`src/rtl/ghr_pkg.sv`:
```
// Shared types and helpers for the speculative global history register.
// Provides default history length / in-flight depth, the history type and
// the shift helper (newest direction enters the MSB).
package ghr_pkg;

  localparam int GHR_W_DEF        = 5;
  localparam int MAX_INFLIGHT_DEF = 4;

  typedef logic [GHR_W_DEF-1:0] ghr_t;

  // Newest branch direction enters at the MSB, oldest falls off the LSB.
  function automatic ghr_t ghr_shift(ghr_t h, logic b);
    return {b, h[GHR_W_DEF-1:1]};
  endfunction

endpackage

```
`src/rtl/ghr_pred_fifo.sv`:
```
// 1-bit synchronous FIFO holding predicted directions of unresolved branches.
// Latency: push visible at o_dout/o_count the cycle after the push edge.
// Backpressure: caller must gate i_push with !o_full and i_pop with !o_empty.
// Ports: clk, rst_n (sync, active-low), i_push/i_din, i_pop/o_dout,
//        i_clear (drops all entries, wins over push/pop), o_count, o_full, o_empty.
module ghr_pred_fifo
  import ghr_pkg::*;
#(
  parameter int DEPTH = MAX_INFLIGHT_DEF
) (
  input  logic                       clk,
  input  logic                       rst_n,
  input  logic                       i_push,
  input  logic                       i_din,
  input  logic                       i_pop,
  input  logic                       i_clear,
  output logic                       o_dout,
  output logic [$clog2(DEPTH):0]     o_count,
  output logic                       o_full,
  output logic                       o_empty
);

  localparam int PTR_W = $clog2(DEPTH);

  // Pointers carry one extra wrap bit so full and empty are distinguishable
  // and the count falls out of a plain subtraction.
  logic [PTR_W:0]   r_wr_ptr;
  logic [PTR_W:0]   r_rd_ptr;
  logic [DEPTH-1:0] r_mem;

  always_ff @(posedge clk) begin
    if (!rst_n || i_clear) begin
      r_wr_ptr <= '0;
      r_rd_ptr <= '0;
    end else begin
      if (i_push) r_wr_ptr <= r_wr_ptr + 1'b1;
      if (i_pop)  r_rd_ptr <= r_rd_ptr + 1'b1;
    end
  end

  always_ff @(posedge clk) begin
    if (i_push) r_mem[r_wr_ptr[PTR_W-1:0]] <= i_din;
  end

  assign o_dout  = r_mem[r_rd_ptr[PTR_W-1:0]];
  assign o_count = r_wr_ptr - r_rd_ptr;
  assign o_full  = (o_count == (PTR_W+1)'(DEPTH));
  assign o_empty = (o_count == '0);

endmodule

```
`src/rtl/spec_global_history_register.sv`:
```
// Speculative + architectural global branch history with in-order repair.
// Latency: all history/count/flag updates visible 1 cycle after the input edge.
// Backpressure: pred_ready drops when MAX_INFLIGHT branches are unresolved.
// Ports: pred_valid/pred_taken/pred_ready (prediction push), resolve_valid/
//        resolve_taken (in-order resolution), flush (squash all in-flight),
//        ghr_spec_idx, ghr_arch, mispredict (pulse), inflight_cnt, resolve_err.
// Option: define GHR_PERF_CNT_EN to add saturating perf_resolved/perf_mispred.
module spec_global_history_register
  import ghr_pkg::*;
#(
  parameter int GHR_W        = GHR_W_DEF,
  parameter int MAX_INFLIGHT = MAX_INFLIGHT_DEF
) (
  input  logic                            clk,
  input  logic                            rst_n,
  input  logic                            pred_valid,
  input  logic                            pred_taken,
  output logic                            pred_ready,
  input  logic                            resolve_valid,
  input  logic                            resolve_taken,
  input  logic                            flush,
  output logic [GHR_W-1:0]                ghr_spec_idx,
  output logic [GHR_W-1:0]                ghr_arch,
  output logic                            mispredict,
  output logic [$clog2(MAX_INFLIGHT):0]   inflight_cnt,
`ifdef GHR_PERF_CNT_EN
  output logic [15:0]                     perf_resolved,
  output logic [15:0]                     perf_mispred,
`endif
  output logic                            resolve_err
);

  // Width-generic version of the package shift rule.
  function automatic logic [GHR_W-1:0] shift_in(logic [GHR_W-1:0] h, logic b);
    return {b, h[GHR_W-1:1]};
  endfunction

  logic [GHR_W-1:0] r_spec;
  logic [GHR_W-1:0] r_arch;
  logic             r_mispredict;
  logic             r_resolve_err;

  logic             w_fifo_dout;
  logic             w_fifo_full;
  logic             w_fifo_empty;
  logic             w_pred_acc;
  logic             w_res;
  logic             w_mis;
  logic             w_squash;
  logic [GHR_W-1:0] w_arch_nxt;

  assign pred_ready = !w_fifo_full;
  assign w_pred_acc = pred_valid && pred_ready;
  assign w_res      = resolve_valid && !w_fifo_empty;
  assign w_mis      = w_res && (w_fifo_dout != resolve_taken);
  assign w_arch_nxt = w_res ? shift_in(r_arch, resolve_taken) : r_arch;
  // Mispredict and external flush repair identically: both restore the
  // speculative copy from the post-resolve architectural value.
  assign w_squash   = w_mis || flush;

  ghr_pred_fifo #(.DEPTH(MAX_INFLIGHT)) u_fifo (
    .clk     (clk),
    .rst_n   (rst_n),
    .i_push  (w_pred_acc && !w_squash),
    .i_din   (pred_taken),
    .i_pop   (w_res),
    .i_clear (w_squash),
    .o_dout  (w_fifo_dout),
    .o_count (inflight_cnt),
    .o_full  (w_fifo_full),
    .o_empty (w_fifo_empty)
  );

  always_ff @(posedge clk) begin
    if (!rst_n) begin
      r_spec        <= '0;
      r_arch        <= '0;
      r_mispredict  <= 1'b0;
      r_resolve_err <= 1'b0;
    end else begin
      r_arch       <= w_arch_nxt;
      r_mispredict <= w_mis;
      if (resolve_valid && w_fifo_empty) r_resolve_err <= 1'b1;
      if (w_squash)        r_spec <= w_arch_nxt;
      else if (w_pred_acc) r_spec <= shift_in(r_spec, pred_taken);
    end
  end

`ifdef GHR_PERF_CNT_EN
  logic [15:0] r_perf_resolved;
  logic [15:0] r_perf_mispred;

  always_ff @(posedge clk) begin
    if (!rst_n) begin
      r_perf_resolved <= '0;
      r_perf_mispred  <= '0;
    end else begin
      if (w_res && (r_perf_resolved != 16'hFFFF)) r_perf_resolved <= r_perf_resolved + 16'd1;
      if (w_mis && (r_perf_mispred  != 16'hFFFF)) r_perf_mispred  <= r_perf_mispred  + 16'd1;
    end
  end

  assign perf_resolved = r_perf_resolved;
  assign perf_mispred  = r_perf_mispred;
`endif

  assign ghr_spec_idx = r_spec;
  assign ghr_arch     = r_arch;
  assign mispredict   = r_mispredict;
  assign resolve_err  = r_resolve_err;

endmodule

```
`config.mk`:
```
export PLATFORM = asap7
export DESIGN_NAME = spec_global_history_register
export DESIGN_NICKNAME = d
export VERILOG_FILES = /design/src/rtl/ghr_pkg.sv /design/src/rtl/ghr_pred_fifo.sv /design/src/rtl/spec_global_history_register.sv
export SDC_FILE = /design/constraint.sdc
export NUM_CORES = 1
export LEC_CHECK = 0
export ABC_CLOCK_PERIOD_IN_PS = 640
export BUFFER_PORTS_ARGS = -buffer_cell BUFx2_ASAP7_75t_R
export CAP_MARGIN = 25
export CORE_ASPECT_RATIO = 1.25
export CORE_UTILIZATION = 55
export CORNER = TC
export CTS_BUF_LIST = BUFx4_ASAP7_75t_R BUFx8_ASAP7_75t_R
export CTS_CLUSTER_SIZE = 16
export DETAILED_ROUTE_END_ITERATION = 6
export PLACE_DENSITY = 0.81
export SYNTH_ARGS = -nofsm -noshare
export SYNTH_HDL_FRONTEND = slang
export SYNTH_SLANG_ARGS = --single-unit
```
`constraint.sdc`:
```
# times in ps, capacitances in fF
create_clock -name clk -period 640 [get_ports clk]
set_input_delay 128 -clock clk [delete_from_list [all_inputs] [get_ports clk]]
set_output_delay 128 -clock clk [all_outputs]
set_load 1 [all_outputs]
```
==> results of run 1 <==
[power by group through the flow]
stage          clock (uW)  sequential, uW  combinational (uW)
6_report             22.6            46.5                19.1
2_1_floorplan           0            47.8                16.4
5_1_grt              23.7            46.6                20.0
3_3_place_gp            0            48.2                18.9
3_5_place_dp            0            48.2                19.0
4_1_cts              22.6            46.5                19.2
[metal layers]
metal	vias up	part of all wire, %
M1	501	-
M2	680	36
M6	0	0
M4	22	6.2
M5	0	5.2
M3	69	53
M7	-	0
[per-stage QoR]
step | total power [uW] | setup WS, ps | utilization (%)
2_1_floorplan | 64.2 | 270 | -
4_1_cts | 88.3 | 183 | 65.2
3_5_place_dp | 67.3 | 243 | 64.0
3_3_place_gp | 67.1 | 250 | 64.0
6_report | 88.2 | 181 | 65.2
5_1_grt | 90.3 | 174 | 65.2
[cell type report]
type	count	area share, %
multi-input combinational	87	46.9
sequential	22	31.5
timing repair buffer	22	7.89
tap	46	6.59
inverter	23	5.23
clock buffer	3	1.51
clock inverter	1	0.358
[kinds of logic after synthesis]
logic type | after synthesis
and+or+nand+nor | 42
AOI/OAI and AO/OA | 36
buffers and inverters | 29
DFF | 22
xor gates and xnor gates | 8
adders and majority gates | 1
[worst max-delay path, cell delays in order, from the launching register on]
cell and delay (ps):
DFFHQNx1 83, AND2x2 38, FAx1 29, XNOR2x1 30, XNOR2x2 48, INVx5 15, NAND2x1 12, BUFx2 20
[cells in the mapped netlist, drive strengths merged]
library cell | count | share of area, %
FA | 1 | 1.2
NAND2 | 9 | 4.8
NOR3 | 1 | 0.91
XNOR2 | 6 | 5.5
OA21 | 11 | 6.4
AND3 | 5 | 2.5
OAI21 | 3 | 2.0
AO21 | 8 | 4.0
OR4 | 3 | 1.7
OR3 | 4 | 2.0
AO31 | 1 | 1.3
AND2 | 13 | 6.5
NOR2 | 1 | 0.50
BUF | 6 | 3.4
DFFHQN | 22 | 36
OA211 | 11 | 7.3
XOR2 | 2 | 1.8
AND5 | 1 | 0.66
AO221 | 1 | 0.83
OA31 | 1 | 1.2
INV | 23 | 6.0
AND4 | 5 | 3.1
[sequential cells by signal (all words and copies together), names as in the netlist]
| register | cells |
|---|---|
| ghr_arch | 5 |
| ghr_spec_idx | 5 |
| u_fifo.r_mem | 4 |
| u_fifo.r_rd_ptr | 3 |
| u_fifo.r_wr_ptr | 3 |
| mispredict | 1 |
| resolve_err | 1 |
[worst max path at each step]
stage,to,cells past startpoint,slack (ps),start
4_1_cts,pred_ready,7,183,u_fifo.r_wr_ptr[0]
2_1_floorplan,u_fifo.r_mem[0],11,270,u_fifo.r_rd_ptr[0]
3_5_place_dp,u_fifo.r_mem[1],9,243,u_fifo.r_wr_ptr[0]
5_1_grt,pred_ready,7,174,u_fifo.r_wr_ptr[0]
6_report,pred_ready,7,181,u_fifo.r_wr_ptr[0]
3_3_place_gp,u_fifo.r_mem[1],9,250,u_fifo.r_wr_ptr[0]
==> impl_metrics.json, run 1 <==
{
  "status": "complete, no violations",
  "p_clk_share_pct": 25.7,
  "numCtsBuffers": 3,
  "cp.required_ps": 512,
  "die_y_um": 8.33,
  "grtUsagem4_pct": 1.64,
  "hold_ws_ps": 67.8,
  "layout_common_cells": "INVx1 (22), DFFHQNx1 (22), BUFx2 (22)",
  "root_buffer": "BUFx4",
  "clock_path_buffers": 2,
  "r2r-end": "u_fifo.r_mem[1]",
  "hold_depth": 2,
  "fmaxAchievable_mhz": 2180,
  "n_antenna_cell": 0,
  "ys.warnings.count": 1,
  "reg2reg_slack_ps": 242,
  "synth_xor_xnor_area_share_pct": 7.37,
  "combPwrFrac_pct": 21.6,
  "syn-num-nets": 146,
  "ff2ff_path_depth": 9,
  "drcViolationCount": 0,
  "period_minus_slack_ps": 459,
  "rsz0062_at_grt": "no",
  "pwr-share-seq_pct": 52.7,
  "placed_area_um2": 20.0,
  "vias": 1272,
  "cp-end-kind": "output pin",
  "dp_hpwl_um": 234,
  "syn_inst": 138,
  "grt_first_pass_wirelength_um": 493,
  "detail_route.wl_per_cell_um": 1.50,
  "yosysSeqAreaShare_pct": 36.4,
  "multi_input_area_um2": 9.54,
  "drive_gt1_share_pct": 46.8,
  "p_sw_uw": 25.0,
  "path_clk_slew_ps": 26,
  "initial_core_util_pct": 56.5,
  "yosysUniqueCellTypes": 28,
  "grt_usage_pct": 6.58,
  "seq_area_um2": 6.42,
  "hold_violations": 0,
  "first_iter_violations": 19,
  "power_density_nw_per_um2": 4340,
  "slew_violations": 0,
  "die_x_um": 7.06,
  "cts_hold_buffers": 0,
  "syn_area_um2": 17.6,
  "grt_overflow": 0,
  "yosys.area_share.adder_pct": 1.16,
  "area_growth_pct": 15.5,
  "cts_sinks": 22,
  "dpl.cell_count": 200,
  "cts_setup_buffers": 0,
  "m2_usage_pct": 12.4,
  "cts_tree": "built",
  "gp_congestion": 0.464,
  "arrival_ps": 331,
  "grt_pass1_vias": 1164,
  "num-nets-final": 167,
  "avgSynthCellArea_um2": 0.128,
  "m2_length_um": 109,
  "synth-compound-area-share_pct": 23.0,
  "fin_crit_sh_pct": 71.8,
  "p_int_uw": 63.1,
  "wl_m3_um": 162,
  "setup_violations": 0,
  "p_leak_uw": 0.0189,
  "ant_nets": 0,
  "wl_m4_um": 19,
  "critPathKind": "reg -> out",
  "synth_comb_area_leader": "compound AO/OA/AOI/OAI gates",
  "clk_latency_ps": 54,
  "dr.pass1.iters": 2,
  "fin_tns_setup_ps": 0,
  "rr_startpoint": "u_fifo.r_wr_ptr[0]",
  "cts_resized": 0,
  "wl_um": 307,
  "hold_path_end": "resolve_err",
  "maxCapViolCount": 0,
  "relSlewSlack_pct": 71.4,
  "hp-start": "resolve_err",
  "instances_no_fill": 204,
  "grt_start_max_net_pins": 19,
  "cp_max_fo": 9,
  "boundaryPins": 23,
  "startpoint_type": "flip-flop",
  "io_buffers": 22,
  "p_sw_share_pct": 28.4,
  "hold_path.class": "reg -> reg",
  "core_um2": 31.2,
  "rows": 23,
  "avgViaCountPerCell": 6.24,
  "die_area_um2": 58.8,
  "grtUsagem3_pct": 14.9,
  "fillers": 184,
  "final_area_um2": 20.3,
  "worstMarginPinSlew_ps": 91.4,
  "gr-max-usage-layer": "M3",
  "htreeDepth": 1,
  "ir_drop_v": 0.00213,
  "synth-seq-cells": 22,
  "skew_ps": 3.34,
  "yosys.area_share.simple_pct": 22.6
}
Power figures use the tool's default switching activity.
==> inputs of run 2 (changes only) <==
--- a/config.mk
+++ b/config.mk
@@ -5,7 +5,7 @@
 export SDC_FILE = /design/constraint.sdc
 export NUM_CORES = 1
 export LEC_CHECK = 0
-export ABC_CLOCK_PERIOD_IN_PS = 640
+export ABC_CLOCK_PERIOD_IN_PS = 460
 export BUFFER_PORTS_ARGS = -buffer_cell BUFx2_ASAP7_75t_R
 export CAP_MARGIN = 25
 export CORE_ASPECT_RATIO = 1.25
==> constraint.sdc (replaced) <==
# times in ps, capacitances in fF
create_clock -name clk -period 460 [get_ports clk]
set_input_delay 92 -clock clk [delete_from_list [all_inputs] [get_ports clk]]
set_output_delay 92 -clock clk [all_outputs]
set_load 1 [all_outputs]
==> run 2 against run 1 <==
Cell count grew 0.49%. Hold slack gained 0.58 ps. Clock skew shrank 0.33 ps. Setup slack lost 140 ps. Clock power grew 60%. Final area grew 0.93%. Combinational power grew 43%. Clock-buffer cell count grew 1. Total power grew 45%. Global-route usage grew 0.29 points. Utilization grew 0.61 points. First-iteration DRC count grew 21%.
==> impl_metrics.json, run 2 (same netlist as run 1, synthesis figures left out) <==
{
  "dr.pass1.iters": 3,
  "rows": 23,
  "arrival_ps": 326,
  "dpl.cell_count": 201,
  "die_y_um": 8.33,
  "first_iter_violations": 23,
  "boundaryPins": 23,
  "core_um2": 31.2,
  "fin_tns_setup_ps": 0,
  "cts_resized": 0,
  "die_area_um2": 58.8,
  "die_x_um": 7.06,
  "vias": 1267,
  "hold_violations": 0,
  "power_density_nw_per_um2": 6230,
  "cp-end-kind": "output pin",
  "grt_overflow": 0,
  "cp.required_ps": 368,
  "cp_max_fo": 8,
  "grt_pass1_vias": 1244,
  "period_minus_slack_ps": 418,
  "n_antenna_cell": 0,
  "wl_um": 311,
  "drive_gt1_share_pct": 47.2,
  "htreeDepth": 1,
  "startpoint_type": "flip-flop",
  "grt_first_pass_wirelength_um": 520,
  "hold_path.class": "reg -> reg",
  "root_buffer": "BUFx4",
  "num-nets-final": 168,
  "dp_hpwl_um": 240,
  "cts_hold_buffers": 0,
  "ir_drop_v": 0.00335,
  "critPathKind": "reg -> out",
  "status": "complete, no violations",
  "skew_ps": 3.01,
  "slew_violations": 0,
  "numCtsBuffers": 3,
  "avgViaCountPerCell": 6.18,
  "gp_congestion": 0.460,
  "worstMarginPinSlew_ps": 92.6,
  "area_growth_pct": 16.6,
  "detail_route.wl_per_cell_um": 1.52,
  "fin_crit_sh_pct": 90.8,
  "drcViolationCount": 0,
  "ant_nets": 0,
  "io_buffers": 22,
  "multi_input_area_um2": 9.54,
  "grt_start_max_net_pins": 19,
  "clock_path_buffers": 2,
  "cts_setup_buffers": 0,
  "p_leak_uw": 0.0193,
  "clk_latency_ps": 53,
  "initial_core_util_pct": 56.5,
  "rsz0062_at_grt": "no",
  "fmaxAchievable_mhz": 2390,
  "cts_sinks": 22,
  "layout_common_cells": "INVx1 (22), DFFHQNx1 (22), BUFx2 (22)",
  "path_clk_slew_ps": 24,
  "maxCapViolCount": 0,
  "relSlewSlack_pct": 71.1,
  "instances_no_fill": 205,
  "grt_usage_pct": 6.88,
  "fillers": 180,
  "setup_violations": 0,
  "seq_area_um2": 6.42,
  "cts_tree": "built"
}
[run 2: cell types whose count changed in the layout (fill, tap and decap cells not counted)]
cell   change
BUFx3      +1
BUFx8      +1
INVx3      -1
[run 2: worst paths after layout]
kind / from / endpoint / slack [ps] / depth (start not counted)
setup / recovery: u_fifo.r_rd_ptr[0] / pred_ready / 42 / 8
hold / removal: resolve_err / resolve_err / 68 / 2
setup reg to reg: u_fifo.r_rd_ptr[0] / u_fifo.r_mem[1] / 64 / 10
hold reg to reg: resolve_err / resolve_err / 68 / 2
[run 2: power by group]
group          switching [uW]  internal (uW)
logic                    14.2           13.1
registers                2.24           62.1
clock network            17.0           19.1
[run 2: per-stage QoR]
step | setup slack, ps | utilization, % | area, um^2 | total power [uW] | hold WS (ps)
2_1_floorplan | 90.2 | - | 17.6 | 89.3 | 65.8
3_3_place_gp | 75.2 | 64.3 | 20.0 | 93.6 | 67.9
3_5_place_dp | 65.2 | 64.3 | 20.0 | 94.0 | 67.7
4_1_cts | 43.0 | 65.8 | 20.5 | 129 | 67.9
5_1_grt | 34.2 | 65.8 | 20.5 | 131 | 71.8
6_report | 42.2 | 65.8 | 20.5 | 128 | 68.3
[run 2: layout make-up]
cell class	count	share of cell area [%]
clock buffer	4	2.34
inverter	23	5.18
multi-input combinational	87	46.4
sequential	22	31.3
tap	46	6.53
timing repair buffer	23	8.24
[run 2: per-layer routing]
metal  wire (um)  up-vias  track usage (%)  part of all wire (%)
M7             0        -                0                     0
M6             0        0                0                     0
M5            12        0             2.53                   3.9
M4            16       16             1.71                   5.1
M3           172       52             15.5                    55
M2           109      696             13.4                    35
M1             -      503                -                     -
[run 2: critical path: stages, from the launching register on]
cell	delay, ps
DFFHQNx1	71
INVx1	21
AND2x2	26
FAx1	27
XNOR2x1	30
XNOR2x2	48
INVx5	15
NAND2x1	12
BUFx2	21
==> inputs of run 3 (changes only) <==
--- a/config.mk
+++ b/config.mk
@@ -5,7 +5,7 @@
 export SDC_FILE = /design/constraint.sdc
 export NUM_CORES = 1
 export LEC_CHECK = 0
-export ABC_CLOCK_PERIOD_IN_PS = 460
+export ABC_CLOCK_PERIOD_IN_PS = 500
 export BUFFER_PORTS_ARGS = -buffer_cell BUFx2_ASAP7_75t_R
 export CAP_MARGIN = 25
 export CORE_ASPECT_RATIO = 1.25
==> constraint.sdc (replaced) <==
# times in ps, capacitances in fF
create_clock -name clk -period 500 [get_ports clk]
set_input_delay 100 -clock clk [delete_from_list [all_inputs] [get_ports clk]]
set_output_delay 100 -clock clk [all_outputs]
set_load 1 [all_outputs]
==> run 3 against run 2 <==
Die area stayed put. Clock-buffer cell count stayed put. Via count is 2.3% lower. First-iteration DRC count stayed put. Sequential share of layout area is 0.13 points higher. Combinational power is 11% lower. Sequential cell count stayed put. Register-to-register slack better by 40 ps. Hold slack worse by 0.42 ps. Sequential power is 7.6% lower. Critical path depth is 1 lower. Largest power group unchanged.
==> impl_metrics.json, run 3 (same netlist as run 1, synthesis figures left out) <==
{
  "status": "complete, no violations",
  "detail_route.wl_per_cell_um": 1.52,
  "power_density_nw_per_um2": 5750,
  "boundaryPins": 23,
  "dp_hpwl_um": 236,
  "root_buffer": "BUFx4",
  "slew_violations": 0,
  "initial_core_util_pct": 56.5,
  "startpoint_type": "flip-flop",
  "skew_ps": 2.47,
  "rsz0062_at_grt": "no",
  "die_y_um": 8.33,
  "fin_tns_setup_ps": 0,
  "num-nets-final": 167,
  "clk_latency_ps": 53,
  "rows": 23,
  "critPathKind": "reg -> out",
  "grt_pass1_vias": 1232,
  "setup_violations": 0,
  "avgViaCountPerCell": 6.07,
  "drive_gt1_share_pct": 46.8,
  "worstMarginPinSlew_ps": 90.5,
  "cp-end-kind": "output pin",
  "layout_common_cells": "INVx1 (22), DFFHQNx1 (22), BUFx2 (22)",
  "fmaxAchievable_mhz": 2330,
  "period_minus_slack_ps": 430,
  "gp_congestion": 0.489,
  "cts_tree": "built",
  "placed_area_um2": 20.0,
  "grt_start_max_net_pins": 19,
  "dr.pass1.iters": 2,
  "drcViolationCount": 0,
  "cp.required_ps": 400,
  "first_iter_violations": 23,
  "htreeDepth": 1,
  "maxCapViolCount": 0,
  "area_growth_pct": 16.1,
  "relSlewSlack_pct": 71.7,
  "final_area_um2": 20.4,
  "die_x_um": 7.06,
  "cts_sinks": 22,
  "arrival_ps": 330,
  "ant_nets": 0,
  "grt_usage_pct": 7.01,
  "hold_violations": 0,
  "io_buffers": 22,
  "hold_path.class": "reg -> reg",
  "cts_setup_buffers": 0,
  "numCtsBuffers": 3,
  "cp_max_fo": 9,
  "p_leak_uw": 0.0191,
  "wl_um": 310,
  "cts_resized": 0,
  "core_um2": 31.2,
  "vias": 1238,
  "reg2reg_slack_ps": 103,
  "cts_hold_buffers": 0,
  "grt_first_pass_wirelength_um": 516,
  "ir_drop_v": 0.00400,
  "clock_path_buffers": 2,
  "path_clk_slew_ps": 24,
  "fin_crit_sh_pct": 85.9,
  "fillers": 180,
  "n_antenna_cell": 0,
  "die_area_um2": 58.8,
  "grt_overflow": 0
}
-- run 3: layer usage --
metal / vias up / part of all wire, % / track usage (%) / wire length, um
M7: - / 0 / 0 / 0
M6: 0 / 0 / 0 / 0
M5: 0 / 5.8 / 3.90 / 18
M4: 16 / 6.8 / 2.14 / 21
M3: 56 / 54 / 15.7 / 167
M2: 665 / 33 / 12.2 / 102
M1: 501 / - / - / -
-- run 3: worst paths after layout --
| check | depth (start not counted) | startpoint | end |
|---|---|---|---|
| min reg2reg | 2 | u_fifo.r_mem[2] | u_fifo.r_mem[2] |
| max reg2reg | 9 | u_fifo.r_wr_ptr[0] | u_fifo.r_mem[1] |
| min | 2 | u_fifo.r_mem[2] | u_fifo.r_mem[2] |
| max | 7 | u_fifo.r_wr_ptr[0] | pred_ready |
-- run 3: worst max-delay path, cell delays in order, from the launching register on --
cell	delay [ps]
DFFHQNx1	83
AND2x2	39
FAx1	27
XNOR2x1	29
XNOR2x2	48
INVx5	15
NAND2x1	13
BUFx2	21
-- run 3: power breakdown --
part / leakage [uW] / internal (uW) / switching (uW)
Sequential: 0.00488 / 57.2 / 2.30
Combinational: 0.0136 / 11.9 / 12.5
Clock: 0.000597 / 17.6 / 16.1
-- run 3: final cells by class --
class                           count  area (um^2)  share of cell area, %
Clock buffer                        4        0.481                   2.35
Inverter                           23         1.06                   5.21
Multi-Input combinational cell     87         9.54                   46.6
Sequential cell                    22         6.42                   31.4
Tap cell                           46         1.34                   6.56
Timing Repair Buffer               22         1.60                   7.85
-- run 3: through the flow --
stage | setup slack (ps) | std cells | hold slack [ps] | total power (uW) | util, %
final | 70.5 | 204 | 67.9 | 118 | 65.5
after global routing | 58.5 | 204 | 70.2 | 121 | 65.5
after CTS | 69.5 | 204 | 68.2 | 118 | 65.5
after detailed placement | 101 | 200 | 67.9 | 86.1 | 64.0
after global placement | 110 | 200 | 67.9 | 85.8 | 64.0
after floorplan | 130 | 138 | 65.8 | 82.1 | -
